===== src/rtl/captura_7seg_pkg.sv =====
// captura_7seg_pkg
// Shared definitions for the 7-segment capture block.
// Contents:
//   COD_0..COD_9, COD_BLANCO : active-low segment codes, bit order a..g (MSB = a)
//   VALOR_BLANCO             : value reported for a blank digit
//   estado_t                 : capture FSM state encoding
//   es_uno_bajo()            : one-hot-low check used on the anode strobe
package captura_7seg_pkg;

  // Active-low segment patterns {a,b,c,d,e,f,g}; a zero means the segment is lit.
  localparam logic [6:0] COD_0      = 7'b0000001;
  localparam logic [6:0] COD_1      = 7'b1001111;
  localparam logic [6:0] COD_2      = 7'b0010010;
  localparam logic [6:0] COD_3      = 7'b0000110;
  localparam logic [6:0] COD_4      = 7'b1001100;
  localparam logic [6:0] COD_5      = 7'b0100100;
  localparam logic [6:0] COD_6      = 7'b0100000;
  localparam logic [6:0] COD_7      = 7'b0001111;
  localparam logic [6:0] COD_8      = 7'b0000000;
  localparam logic [6:0] COD_9      = 7'b0000100;
  localparam logic [6:0] COD_BLANCO = 7'b1111111;

  localparam logic [3:0] VALOR_BLANCO = 4'hF;

  typedef enum logic [1:0] {
    ESPERA        = 2'd0,
    ESTABILIZANDO = 2'd1,
    CAPTURADO     = 2'd2
  } estado_t;

  // True when exactly one bit of a 32-bit active-high vector is set.
  // Callers zero-extend their narrower strobe vectors.
  function automatic logic es_uno_bajo(input logic [31:0] activos);
    return (activos != 32'd0) && ((activos & (activos - 32'd1)) == 32'd0);
  endfunction

endpackage


===== src/rtl/decodificador_7seg_bcd.sv =====
// decodificador_7seg_bcd
// Combinational inverse of the BCD-to-7-segment table.
// Ports:
//   codigo_i [6:0] : active-low segment code {a,b,c,d,e,f,g}
//   legal_o        : code is one of the ten decimal digits
//   blanco_o       : code has every segment off
//   valor_o  [3:0] : decoded digit; VALOR_BLANCO when not a decimal digit
module decodificador_7seg_bcd
  import captura_7seg_pkg::*;
(
  input  logic [6:0] codigo_i,
  output logic       legal_o,
  output logic       blanco_o,
  output logic [3:0] valor_o
);

  // Table lookup; anything not listed falls through as illegal.
  always_comb begin
    legal_o  = 1'b1;
    blanco_o = 1'b0;
    valor_o  = VALOR_BLANCO;
    case (codigo_i)
      COD_0:      valor_o = 4'd0;
      COD_1:      valor_o = 4'd1;
      COD_2:      valor_o = 4'd2;
      COD_3:      valor_o = 4'd3;
      COD_4:      valor_o = 4'd4;
      COD_5:      valor_o = 4'd5;
      COD_6:      valor_o = 4'd6;
      COD_7:      valor_o = 4'd7;
      COD_8:      valor_o = 4'd8;
      COD_9:      valor_o = 4'd9;
      COD_BLANCO: begin
        legal_o  = 1'b0;
        blanco_o = 1'b1;
      end
      default:    legal_o = 1'b0;
    endcase
  end

endmodule


===== src/rtl/captura_7seg_bcd.sv =====
// captura_7seg_bcd
// Samples the multiplexed bus of an external 4-digit 7-segment driver and
// recovers the BCD value shown on each digit, flagging complete frames.
// Parameters:
//   NUM_DIG : number of anode lines / digits
//   ESTABLE : identical synchronized samples needed before a digit commits
// Ports:
//   clk, reset                   : clock, synchronous active-high reset
//   anodos_in    [NUM_DIG-1:0]   : active-low anode strobes
//   seg_in       [7:0]           : active-low segments {a,b,c,d,e,f,g,dp}
//   valores_out  [4*NUM_DIG-1:0] : digit i value at [4i+3:4i]
//   dig_valido   [NUM_DIG-1:0]   : digit i holds a legal decimal code
//   trama_valida                 : one-cycle pulse, all digits committed
//   error_codigo                 : one-cycle pulse, stable strobe with illegal code
//   dp_out       [NUM_DIG-1:0]   : decimal point per digit (CAPTURA_DP_EN only)
// Build option: define CAPTURA_DP_EN to capture the decimal point; otherwise
// seg_in[0] is ignored completely.
module captura_7seg_bcd
  import captura_7seg_pkg::*;
#(
  parameter int NUM_DIG = 4,
  parameter int ESTABLE = 3
) (
  input  logic                 clk,
  input  logic                 reset,
  input  logic [NUM_DIG-1:0]   anodos_in,
  input  logic [7:0]           seg_in,
  output logic [4*NUM_DIG-1:0] valores_out,
  output logic [NUM_DIG-1:0]   dig_valido,
  output logic                 trama_valida,
  output logic                 error_codigo
`ifdef CAPTURA_DP_EN
  ,
  output logic [NUM_DIG-1:0]   dp_out
`endif
);

  localparam int CNT_W = (ESTABLE < 1) ? 1 : $clog2(ESTABLE + 1);
  localparam logic [CNT_W-1:0] CNT_MAX = CNT_W'(ESTABLE);
  localparam logic [CNT_W-1:0] CNT_UNO = CNT_W'(1);

`ifdef CAPTURA_DP_EN
  localparam int SEG_W = 8;
  logic [SEG_W-1:0] segEntrada;
  assign segEntrada = seg_in;
`else
  // Without the dp option the dp line never enters the design, so it cannot
  // disturb the stability compare.
  localparam int SEG_W = 7;
  logic [SEG_W-1:0] segEntrada;
  logic             segDp_unused;
  assign segEntrada   = seg_in[7:1];
  assign segDp_unused = seg_in[0];
`endif

  logic [NUM_DIG-1:0]   anMeta_q, anSync_q, anPrev_q;
  logic [SEG_W-1:0]     segMeta_q, segSync_q, segPrev_q;

  estado_t              state_q, state_d;
  logic [CNT_W-1:0]     cnt_q, cnt_d;
  logic                 commit;

  logic [NUM_DIG-1:0]   mask_q, mask_d;
  logic [4*NUM_DIG-1:0] valores_q, valores_d;
  logic [NUM_DIG-1:0]   digValido_q, digValido_d;
  logic                 trama_q, trama_d;
  logic                 error_q, error_d;

  logic [NUM_DIG-1:0]   digSel;
  logic                 strobeValido;
  logic                 muestraIgual;
  logic [NUM_DIG-1:0]   maskNuevo;

  logic                 decLegal, decBlanco;
  logic [3:0]           decValor;

  // Two-flop synchronizer plus one extra stage holding the previous
  // synchronized sample for the stability compare.
  always_ff @(posedge clk) begin
    if (reset) begin
      anMeta_q  <= '0;
      anSync_q  <= '0;
      anPrev_q  <= '0;
      segMeta_q <= '0;
      segSync_q <= '0;
      segPrev_q <= '0;
    end else begin
      anMeta_q  <= anodos_in;
      anSync_q  <= anMeta_q;
      anPrev_q  <= anSync_q;
      segMeta_q <= segEntrada;
      segSync_q <= segMeta_q;
      segPrev_q <= segSync_q;
    end
  end

  // Active-high copy of the strobe doubles as the one-hot digit select.
  assign digSel       = ~anSync_q;
  assign strobeValido = es_uno_bajo(32'(digSel));
  assign muestraIgual = (anSync_q == anPrev_q) && (segSync_q == segPrev_q);

  decodificador_7seg_bcd uDecodificador (
    .codigo_i (segSync_q[SEG_W-1 -: 7]),
    .legal_o  (decLegal),
    .blanco_o (decBlanco),
    .valor_o  (decValor)
  );

  // FSM and stability counter registers.
  always_ff @(posedge clk) begin
    if (reset) begin
      state_q <= ESPERA;
      cnt_q   <= '0;
    end else begin
      state_q <= state_d;
      cnt_q   <= cnt_d;
    end
  end

  // Next state. cnt counts identical samples already seen, so the commit
  // fires on the sample after cnt has reached ESTABLE; that sample also
  // matches its predecessor, so the code decoded now is the stable one.
  always_comb begin
    state_d = state_q;
    cnt_d   = cnt_q;
    commit  = 1'b0;
    case (state_q)
      ESPERA: begin
        if (strobeValido) begin
          state_d = ESTABILIZANDO;
          cnt_d   = CNT_UNO;
        end
      end
      ESTABILIZANDO: begin
        if (!strobeValido) begin
          state_d = ESPERA;
        end else if (!muestraIgual) begin
          cnt_d = CNT_UNO;
        end else if (cnt_q >= CNT_MAX) begin
          commit  = 1'b1;
          state_d = CAPTURADO;
        end else begin
          cnt_d = cnt_q + CNT_UNO;
        end
      end
      CAPTURADO: begin
        if (!strobeValido) begin
          state_d = ESPERA;
        end else if (!muestraIgual) begin
          state_d = ESTABILIZANDO;
          cnt_d   = CNT_UNO;
        end
      end
      default: state_d = ESPERA;
    endcase
  end

  // Commit path: update the selected digit, accumulate the frame mask and
  // raise the pulses. An illegal code still counts toward the frame.
  always_comb begin
    valores_d   = valores_q;
    digValido_d = digValido_q;
    mask_d      = mask_q;
    maskNuevo   = mask_q | digSel;
    trama_d     = 1'b0;
    error_d     = 1'b0;
    if (commit) begin
      for (int i = 0; i < NUM_DIG; i++) begin
        if (digSel[i]) begin
          if (decLegal) begin
            valores_d[4*i +: 4] = decValor;
            digValido_d[i]      = 1'b1;
          end else if (decBlanco) begin
            valores_d[4*i +: 4] = VALOR_BLANCO;
            digValido_d[i]      = 1'b0;
          end else begin
            digValido_d[i]      = 1'b0;
            error_d             = 1'b1;
          end
        end
      end
      if (&maskNuevo) begin
        trama_d = 1'b1;
        mask_d  = '0;
      end else begin
        mask_d  = maskNuevo;
      end
    end
  end

  // Output and mask registers; reset wins over a same-edge commit.
  always_ff @(posedge clk) begin
    if (reset) begin
      valores_q   <= {NUM_DIG{VALOR_BLANCO}};
      digValido_q <= '0;
      mask_q      <= '0;
      trama_q     <= 1'b0;
      error_q     <= 1'b0;
    end else begin
      valores_q   <= valores_d;
      digValido_q <= digValido_d;
      mask_q      <= mask_d;
      trama_q     <= trama_d;
      error_q     <= error_d;
    end
  end

  assign valores_out  = valores_q;
  assign dig_valido   = digValido_q;
  assign trama_valida = trama_q;
  assign error_codigo = error_q;

`ifdef CAPTURA_DP_EN
  logic [NUM_DIG-1:0] dp_q, dp_d;

  // Decimal point is active-low on the bus, stored active-high.
  always_comb begin
    dp_d = dp_q;
    if (commit) begin
      for (int i = 0; i < NUM_DIG; i++) begin
        if (digSel[i]) begin
          dp_d[i] = ~segSync_q[0];
        end
      end
    end
  end

  // Decimal point register.
  always_ff @(posedge clk) begin
    if (reset) begin
      dp_q <= '0;
    end else begin
      dp_q <= dp_d;
    end
  end

  assign dp_out = dp_q;
`endif

endmodule


===== config.mk =====
export PLATFORM = asap7
export DESIGN_NAME = captura_7seg_bcd
export DESIGN_NICKNAME = d
export VERILOG_FILES = /design/src/rtl/captura_7seg_pkg.sv /design/src/rtl/decodificador_7seg_bcd.sv /design/src/rtl/captura_7seg_bcd.sv
export SDC_FILE = /design/constraint.sdc
export NUM_CORES = 1
export LEC_CHECK = 0
export BUFFER_PORTS_ARGS = -buffer_cell BUFx2_ASAP7_75t_R
export CORE_UTILIZATION = 50
export CORNER = BC
export DETAILED_ROUTE_END_ITERATION = 8
export MAX_ROUTING_LAYER = M5
export PLACE_DENSITY = 0.71
export SLEW_MARGIN = 20
export SYNTH_ARGS = -nofsm -noshare
export SYNTH_HDL_FRONTEND = slang
export SYNTH_HIERARCHICAL = 1
export SYNTH_MINIMUM_KEEP_SIZE = 0
export SYNTH_SLANG_ARGS = --single-unit
export TNS_END_PERCENT = 100

===== constraint.sdc =====
# times in ps, capacitances in fF
create_clock -name clk -period 350 [get_ports clk]
set_clock_uncertainty 5 [all_clocks]
set_input_delay 70 -clock clk [delete_from_list [all_inputs] [get_ports clk]]
set_output_delay 70 -clock clk [all_outputs]
set_load 1 [all_outputs]

==> results of run 1 <==
==> metrics by stage <==
stage / power [mW] / area, um^2 / std cells / setup WS [ps] / hold WS (ps)
6_report: 0.5041 / 46.22 / 406 / 54.81 / 25.31
4_1_cts: 0.5054 / 46.22 / 406 / 57.05 / 24.96
3_3_place_gp: 0.3447 / 44.86 / 390 / 58.29 / 27.90
3_5_place_dp: 0.3452 / 44.86 / 390 / 56.65 / 28.06
2_1_floorplan: 0.3440 / 42.28 / 308 / 69.85 / 27.79
5_1_grt: 0.5160 / 46.22 / 406 / 47.50 / 22.02
==> power by group through the flow <==
stage | combinational, mW | clock [mW] | sequential [mW]
floorplan | 0.0561 | 0 | 0.288
global placement | 0.0545 | 0 | 0.290
detailed placement | 0.0549 | 0 | 0.290
CTS | 0.0550 | 0.171 | 0.280
global route | 0.0573 | 0.179 | 0.280
finish | 0.0548 | 0.170 | 0.280
==> final cells by class <==
cell class	instances	area [um^2]	share of cell area, %
clock buffer	9	0.6561	1.420
sequential	63	18.37	39.75
timing repair buffer	35	2.566	5.552
multi-input combinational	178	19.90	43.06
clock inverter	7	0.6998	1.514
tap	66	1.925	4.164
inverter	48	2.100	4.543
==> synth_stat cells <==
| library cell | count |
|---|---|
| OA33x2 | 10 |
| DFFHQNx1 | 63 |
| OR5x1 | 3 |
| AND2x2 | 15 |
| OR3x1 | 11 |
| AO31x2 | 4 |
| AND3x1 | 13 |
| BUFx3 | 2 |
| OR4x1 | 11 |
| AND4x1 | 5 |
| AO221x1 | 1 |
| OR4x2 | 3 |
| NOR3x1 | 2 |
| NOR2x1 | 25 |
| OR2x2 | 10 |
| OA211x2 | 6 |
| BUFx4f | 3 |
| BUFx2 | 9 |
| AND5x1 | 4 |
| XNOR2x2 | 2 |
| OA22x2 | 6 |
| AO22x2 | 1 |
| BUFx6f | 5 |
| AO21x1 | 5 |
| AOI211x1 | 2 |
| OR3x2 | 1 |
| AOI21x1 | 7 |
| OA31x2 | 2 |
| XOR2x2 | 9 |
| NAND2x1 | 13 |
| OR3x4 | 2 |
| INVx1 | 48 |
| OA21x2 | 1 |
| XOR2x1 | 2 |
| AOI22x1 | 2 |
==> critical path, stage by stage, from the launching register on <==
cell and delay (ps):
DFFHQNx1 49, INVx1 26, OR4x1 34, OR4x1 31, OA211x2 33, NAND2x1 21, OR2x2 25, AND5x1 38
OA33x2 22
==> flip-flops by register name (all words and copies together), names as in the netlist <==
signal	count
error_codigo	1
anSync_q	4
segMeta_q	7
anPrev_q	4
dig_valido	4
segSync_q	7
cnt_q	2
trama_valida	1
segPrev_q	7
mask_q	4
anMeta_q	4
valores_out	16
state_q	2
==> worst min path at each step <==
stage                 start      endpoint  slack, ps  cells past startpoint
2_1_floorplan   anMeta_q[3]   anSync_q[3]         28                      1
3_3_place_gp   segMeta_q[5]  segSync_q[5]         28                      1
3_5_place_dp    anMeta_q[0]   anSync_q[0]         28                      1
4_1_cts           seg_in[2]  segMeta_q[1]         25                      2
5_1_grt           seg_in[2]  segMeta_q[1]         22                      2
6_report       segMeta_q[6]  segSync_q[6]         25                      1
==> cell families after synthesis <==
logic type / count (synthesis)
AOI/OAI and AO/OA: 47
xor gates and xnor gates: 13
buffers and inverters: 67
DFF: 63
and+or+nand+nor: 118
==> per-layer routing <==
layer | track usage (%) | up-vias | wire length (um)
M7 | - | - | 0
M6 | - | 0 | 0
M5 | 2.529 | 0 | 15
M4 | 2.143 | 18 | 57
M3 | 12.42 | 129 | 293
M2 | 14.27 | 1343 | 262
M1 | - | 1100 | -
==> out/results.ini, run 1 <==
[status]
run_status=completed

[cts]
cts.sink_count=63
h-tree-depth=3
cts_buffers=9
clk_pin_slew_worst_paths_ps=29
cts-resized-gates=0
cts_root_buffer=BUFx2
cts_hold_buf=0
post-cts-setup-buffer-count=0
tritoncts=done
cts-root-to-sink-buffers=2
clk_latency_ps=47

[critical_path]
r2r.worst_path.cells=8
critical_path_arrival_ps=328
crit_path_max_fanout=9
timing_worst_setup_path_type=reg -> reg
critical_path_required_ps=383
worst_setup_path_endpoint=valores_out[1]
crit-reg2reg-launch=segSync_q[3]
r2r-end=valores_out[1]
worstSetupEndpointType=register
setup.reg_to_reg.worst_slack_ps=55
startpoint=segSync_q[3]
startpoint_type=register

[pwr]
seq_power_share_pct=55.5
swShare_pct=30.54
power_frac_clock_pct=33.7
net_sw_power_uw=153.9
vdd_drop_max_mv=2.293
power_density_nw_per_um2=10910
static-leakage-power_nw=29.20
power_frac_comb_pct=10.9
cell_internal_pwr_uw=350.2

[drt]
number_of_vias_after_detailed_routing=2590
remaining_drc_errors=0
routed_wirelength_um=628
wl_per_cell_um=1.547
drt-initial-drc-count=35
vias_per_cell=6.379
dr.pass1.iters=4
postRouteAntennaNets=0

[synth]
synth_comb_area_leader=simple AND/OR/NAND/NOR gates
post_synth_xor_area_fraction_pct=5.000
yosys.area_share.simple_pct=26.24
synth.area.top_cells=DFFHQNx1 (43%), NOR2x1 (5.2%), INVx1 (5.0%), OA33x2 (3.4%), XOR2x2 (3.4%)
yosys_top_cell_by_area=DFFHQNx1
synth.lib_cells_used.distinct=35
net_count_after_synthesis=322
synth_top_area_share_pct=43.45
postSynthRegisterBits=63
synthesis.instances=308
avg_inst_size_synth_um2=0.1373
synth_compound_gate_area_share_pct=15.83
synth-warning-count=33
yosys.area_share.adder_pct=0
synthesis.area_um2=42.28
synth.yosys.seq_area_share_pct=43.45

[timing]
setup_total_negative_slack_ps=0
fmax_mhz=3388
max_slew_margin_pct=56.22
final_max_slew_viol_count=0
timing.final.setup_violations=0
unrepaired_setup_endpoints_after_global_routing=no
finalHoldViolCount=0
max_slew.worst_pin.slew_ps=140.1
finalWorstPathRequiredPeriod_ps=295.2
post-route-period-util_pct=84.34

[final_layout]
most_frequent_cells_in_the_layout=DFFHQNx1 (63), INVx1 (48), BUFx2 (43)
nets=349
leading_cell_type_in_the_layout_fill_and_taps_excluded=DFFHQNx1
ratio_of_cells_with_drive_above_1_in_the_final_layout_pct=36.18
syn2layout_area_growth_pct=9.310
num-fill-cells=435
final_core_util_pct=56.84
antenna-diode-count=0

[global_routing]
first_pass_grt_wire_length_um=1025
via_count_of_the_first_global_routing_pass=2359
grt-ovfl-total=0
groute.usage.overall_pct=8.344
grt_max_degree=26

[floorplan]
die_height_um=11.20
start_util_pct=52.00
chip_width_um=11.20
ioPinCount=36
fp-row-count=33
dieArea_um2=125.3
core_um2=81.31

[job]
drv_cap=0

[placed_design]
final_weighted_congestion_of_routability_driven_global_placement=0.5856
placement.io_buffers=34
detailedPlacementHpwl_um=471.6

[hold_path]
holdCritPathClass=reg -> reg

No activity file was read; power rests on OpenSTA's default activity.
==> run 2, diff against run 1 <==
--- a/config.mk
+++ b/config.mk
@@ -5,12 +5,13 @@
 export SDC_FILE = /design/constraint.sdc
 export NUM_CORES = 1
 export LEC_CHECK = 0
+export ABC_AREA = 1
 export BUFFER_PORTS_ARGS = -buffer_cell BUFx2_ASAP7_75t_R
 export CORE_UTILIZATION = 50
 export CORNER = BC
 export DETAILED_ROUTE_END_ITERATION = 8
 export MAX_ROUTING_LAYER = M5
-export PLACE_DENSITY = 0.71
+export PLACE_DENSITY = 0.74
 export SLEW_MARGIN = 20
 export SYNTH_ARGS = -nofsm -noshare
 export SYNTH_HDL_FRONTEND = slang
==> constraint.sdc (replaced) <==
# times in ps, capacitances in fF
create_clock -name clk -period 240 [get_ports clk]
set_clock_uncertainty 5 [all_clocks]
set_input_delay 48 -clock clk [delete_from_list [all_inputs] [get_ports clk]]
set_output_delay 48 -clock clk [all_outputs]
set_load 1 [all_outputs]
==> out/results.ini, run 2 <==
[status]
run_status=completed

[global_routing]
grt_max_degree=27
first_pass_grt_wire_length_um=1121
grt-ovfl-total=0
grt.busiest_layer=M2
groute.layer.m4.usage_pct=2.116
m3_usage_pct=12.08
via_count_of_the_first_global_routing_pass=2641
m2_capacity_usage_during_global_routing_pct=14.64
groute.usage.overall_pct=8.235

[synth]
synth.yosys.seq_area_share_pct=38.95
synth_top_area_share_pct=38.95
synthesis.instances=350
synth-warning-count=33
synthesis.area_um2=47.17
synth.area.top_cells=DFFHQNx1 (39%), NOR2x1 (12%), OAI21x1 (5.7%), AOI21x1 (4.7%), NOR2x2 (4.0%)
avg_inst_size_synth_um2=0.1348
synth.cells.most_frequent=DFFHQNx1 (63), NOR2x1 (63), INVx1 (42)
yosys_most_used_dff=DFFHQNx1
postSynthRegisterBits=63
net_count_after_synthesis=364
yosys_top_cell_by_area=DFFHQNx1
ys_async_sr_fraction_pct=0
synth.lib_cells_used.distinct=36

[critical_path]
crit_path_max_fanout=12
timing_worst_setup_path_type=reg -> reg
critical_path_arrival_ps=258
critical_path_required_ps=270
cp_cell_sequence=INVx2 -> INVx2 -> NOR2x1 -> NAND2x1 -> AOI21x1 -> NOR2x2 -> NAND2x2 -> INVx5 -> NAND2x2 -> OR2x2 -> BUFx6f -> AOI21x1 -> OAI21x1
max_stage_delay_ps=45
sum_of_buffers_and_inverters_on_the_critical_path=4
cell_with_the_largest_stage_delay_on_the_worst_path=DFFHQNx1
worstSetupEndpointType=register
startpoint_type=register
timing.critical_path.max_delay_family=simple AND/OR/NAND/NOR gates

[cts]
cts_root_buffer=BUFx2
cts.sink_count=63
cts_hold_buf=0
cts-root-to-sink-buffers=2
cts_buffers=9
tritoncts=done
post-cts-setup-buffer-count=0
cts-resized-gates=0
h-tree-depth=3
clk_latency_ps=45
clk_pin_slew_worst_paths_ps=24

[final_layout]
nets=417
ratio_of_cells_with_drive_above_1_in_the_final_layout_pct=36.52
leading_cell_type_in_the_layout_fill_and_taps_excluded=NOR2x1
most_frequent_cells_in_the_layout=NOR2x1 (63), DFFHQNx1 (62), BUFx2 (46)
syn2layout_area_growth_pct=15.21
largest_register_ffs=16
num-fill-cells=486
antenna-diode-count=0

[floorplan]
fp-row-count=35
start_util_pct=51.64
core_um2=91.34
dieArea_um2=137.2
chip_width_um=11.71
ioPinCount=36
die_height_um=11.71

[timing]
max_slew_margin_pct=75.96
timing.final.setup_violations=0
max_slew.worst_pin.slew_ps=76.91
unrepaired_setup_endpoints_after_global_routing=no
finalWorstPathRequiredPeriod_ps=227.8
fmax_mhz=4389
layout_setup_ws_ps=12.18
finalHoldViolCount=0
post-route-period-util_pct=94.92
final_max_slew_viol_count=0
setup_total_negative_slack_ps=0

[pwr]
power_density_nw_per_um2=15710
cell_internal_pwr_uw=629.0
power_frac_clock_pct=37.5
finalPower_uw=853.6
swShare_pct=26.30
static-leakage-power_nw=34.99
vdd_drop_max_mv=5.375
power_frac_comb_pct=14.9
seq_power_share_pct=47.7
net_sw_power_uw=224.5

[hold_path]
holdCritPathClass=in -> reg

[job]
drv_cap=0

[placed_design]
placement.io_buffers=34
final_weighted_congestion_of_routability_driven_global_placement=0.5800
detailedPlacementHpwl_um=524.8
detailedPlace.worstSlack_ps=5.790

[drt]
number_of_vias_after_detailed_routing=2701
postRouteAntennaNets=0
dr.pass1.iters=3
routed_wirelength_um=649
wl_per_cell_um=1.358
vias_per_cell=5.651
drt-initial-drc-count=71
remaining_drc_errors=0

run 2: cell types whose count changed in the layout (fill, tap and decap cells not counted), sizes merged, moves of 7 or more:
cell and delta:
AOI21 +12, BUF +27, NAND2 +11, NOR2 +51
OA33 -10, OAI21 +23, OR2 -7, OR3 -14
OR4 -13
run 2: through the flow:
| step | hold WS [ps] | utilization [%] | area [um^2] | cells |
|---|---|---|---|---|
| 6_report | 6.864 | 59.49 | 54.34 | 478 |
| 5_1_grt | 2.479 | 59.49 | 54.34 | 478 |
| 4_1_cts | 5.147 | 59.47 | 54.33 | 478 |
| 3_5_place_dp | 28.05 | 57.45 | 52.47 | 462 |
| 3_3_place_gp | 27.97 | 57.45 | 52.47 | 462 |
| 2_1_floorplan | 27.69 | - | 47.50 | 350 |
run 2: layout make-up:
type                       instances  area [um^2]  share of cell area [%]
multi-input combinational        223        24.96                   45.94
sequential                        63        18.39                   33.83
timing repair buffer              56        4.578                   8.425
inverter                          50        2.522                   4.642
tap                               70        2.041                   3.756
clock buffer                      15        1.779                   3.273
clock inverter                     1      0.07290                  0.1342
run 2: cell families (layout without fill, tap and decap cells):
kind of cell	Yosys count	after routing	synth area share [%]
compound gates	51	51	12.52
xor+xnor	15	15	5.255
fa+ha+maj	1	1	0.2782
buf+inv	64	122	8.130
flops	63	63	38.95
simple gates	156	156	34.87
run 2: power groups by stage:
stage                     logic (mW)  registers [mW]  clock network [mW]
after CTS                      0.127           0.407               0.324
after floorplan                0.112           0.421                   0
final                          0.127           0.407               0.320
after global placement         0.126           0.423                   0
after detailed placement       0.127           0.423                   0
after global routing           0.133           0.407               0.335
run 2: routing by layer:
layer | up-vias | routed length [um]
M1 | 1178 | -
M2 | 1400 | 277
M3 | 94 | 304
M4 | 29 | 45
M5 | 0 | 22
M6 | 0 | 0
M7 | - | 0
run 2: path summary, 6_finish.rpt:
path,endpoint,slack (ps),from,cells past startpoint
max,valores_out[13],12,segSync_q[0],13
min,segMeta_q[2],7,seg_in[3],2
max reg2reg,valores_out[13],12,segSync_q[0],13
min reg2reg,segSync_q[4],27,segMeta_q[4],1
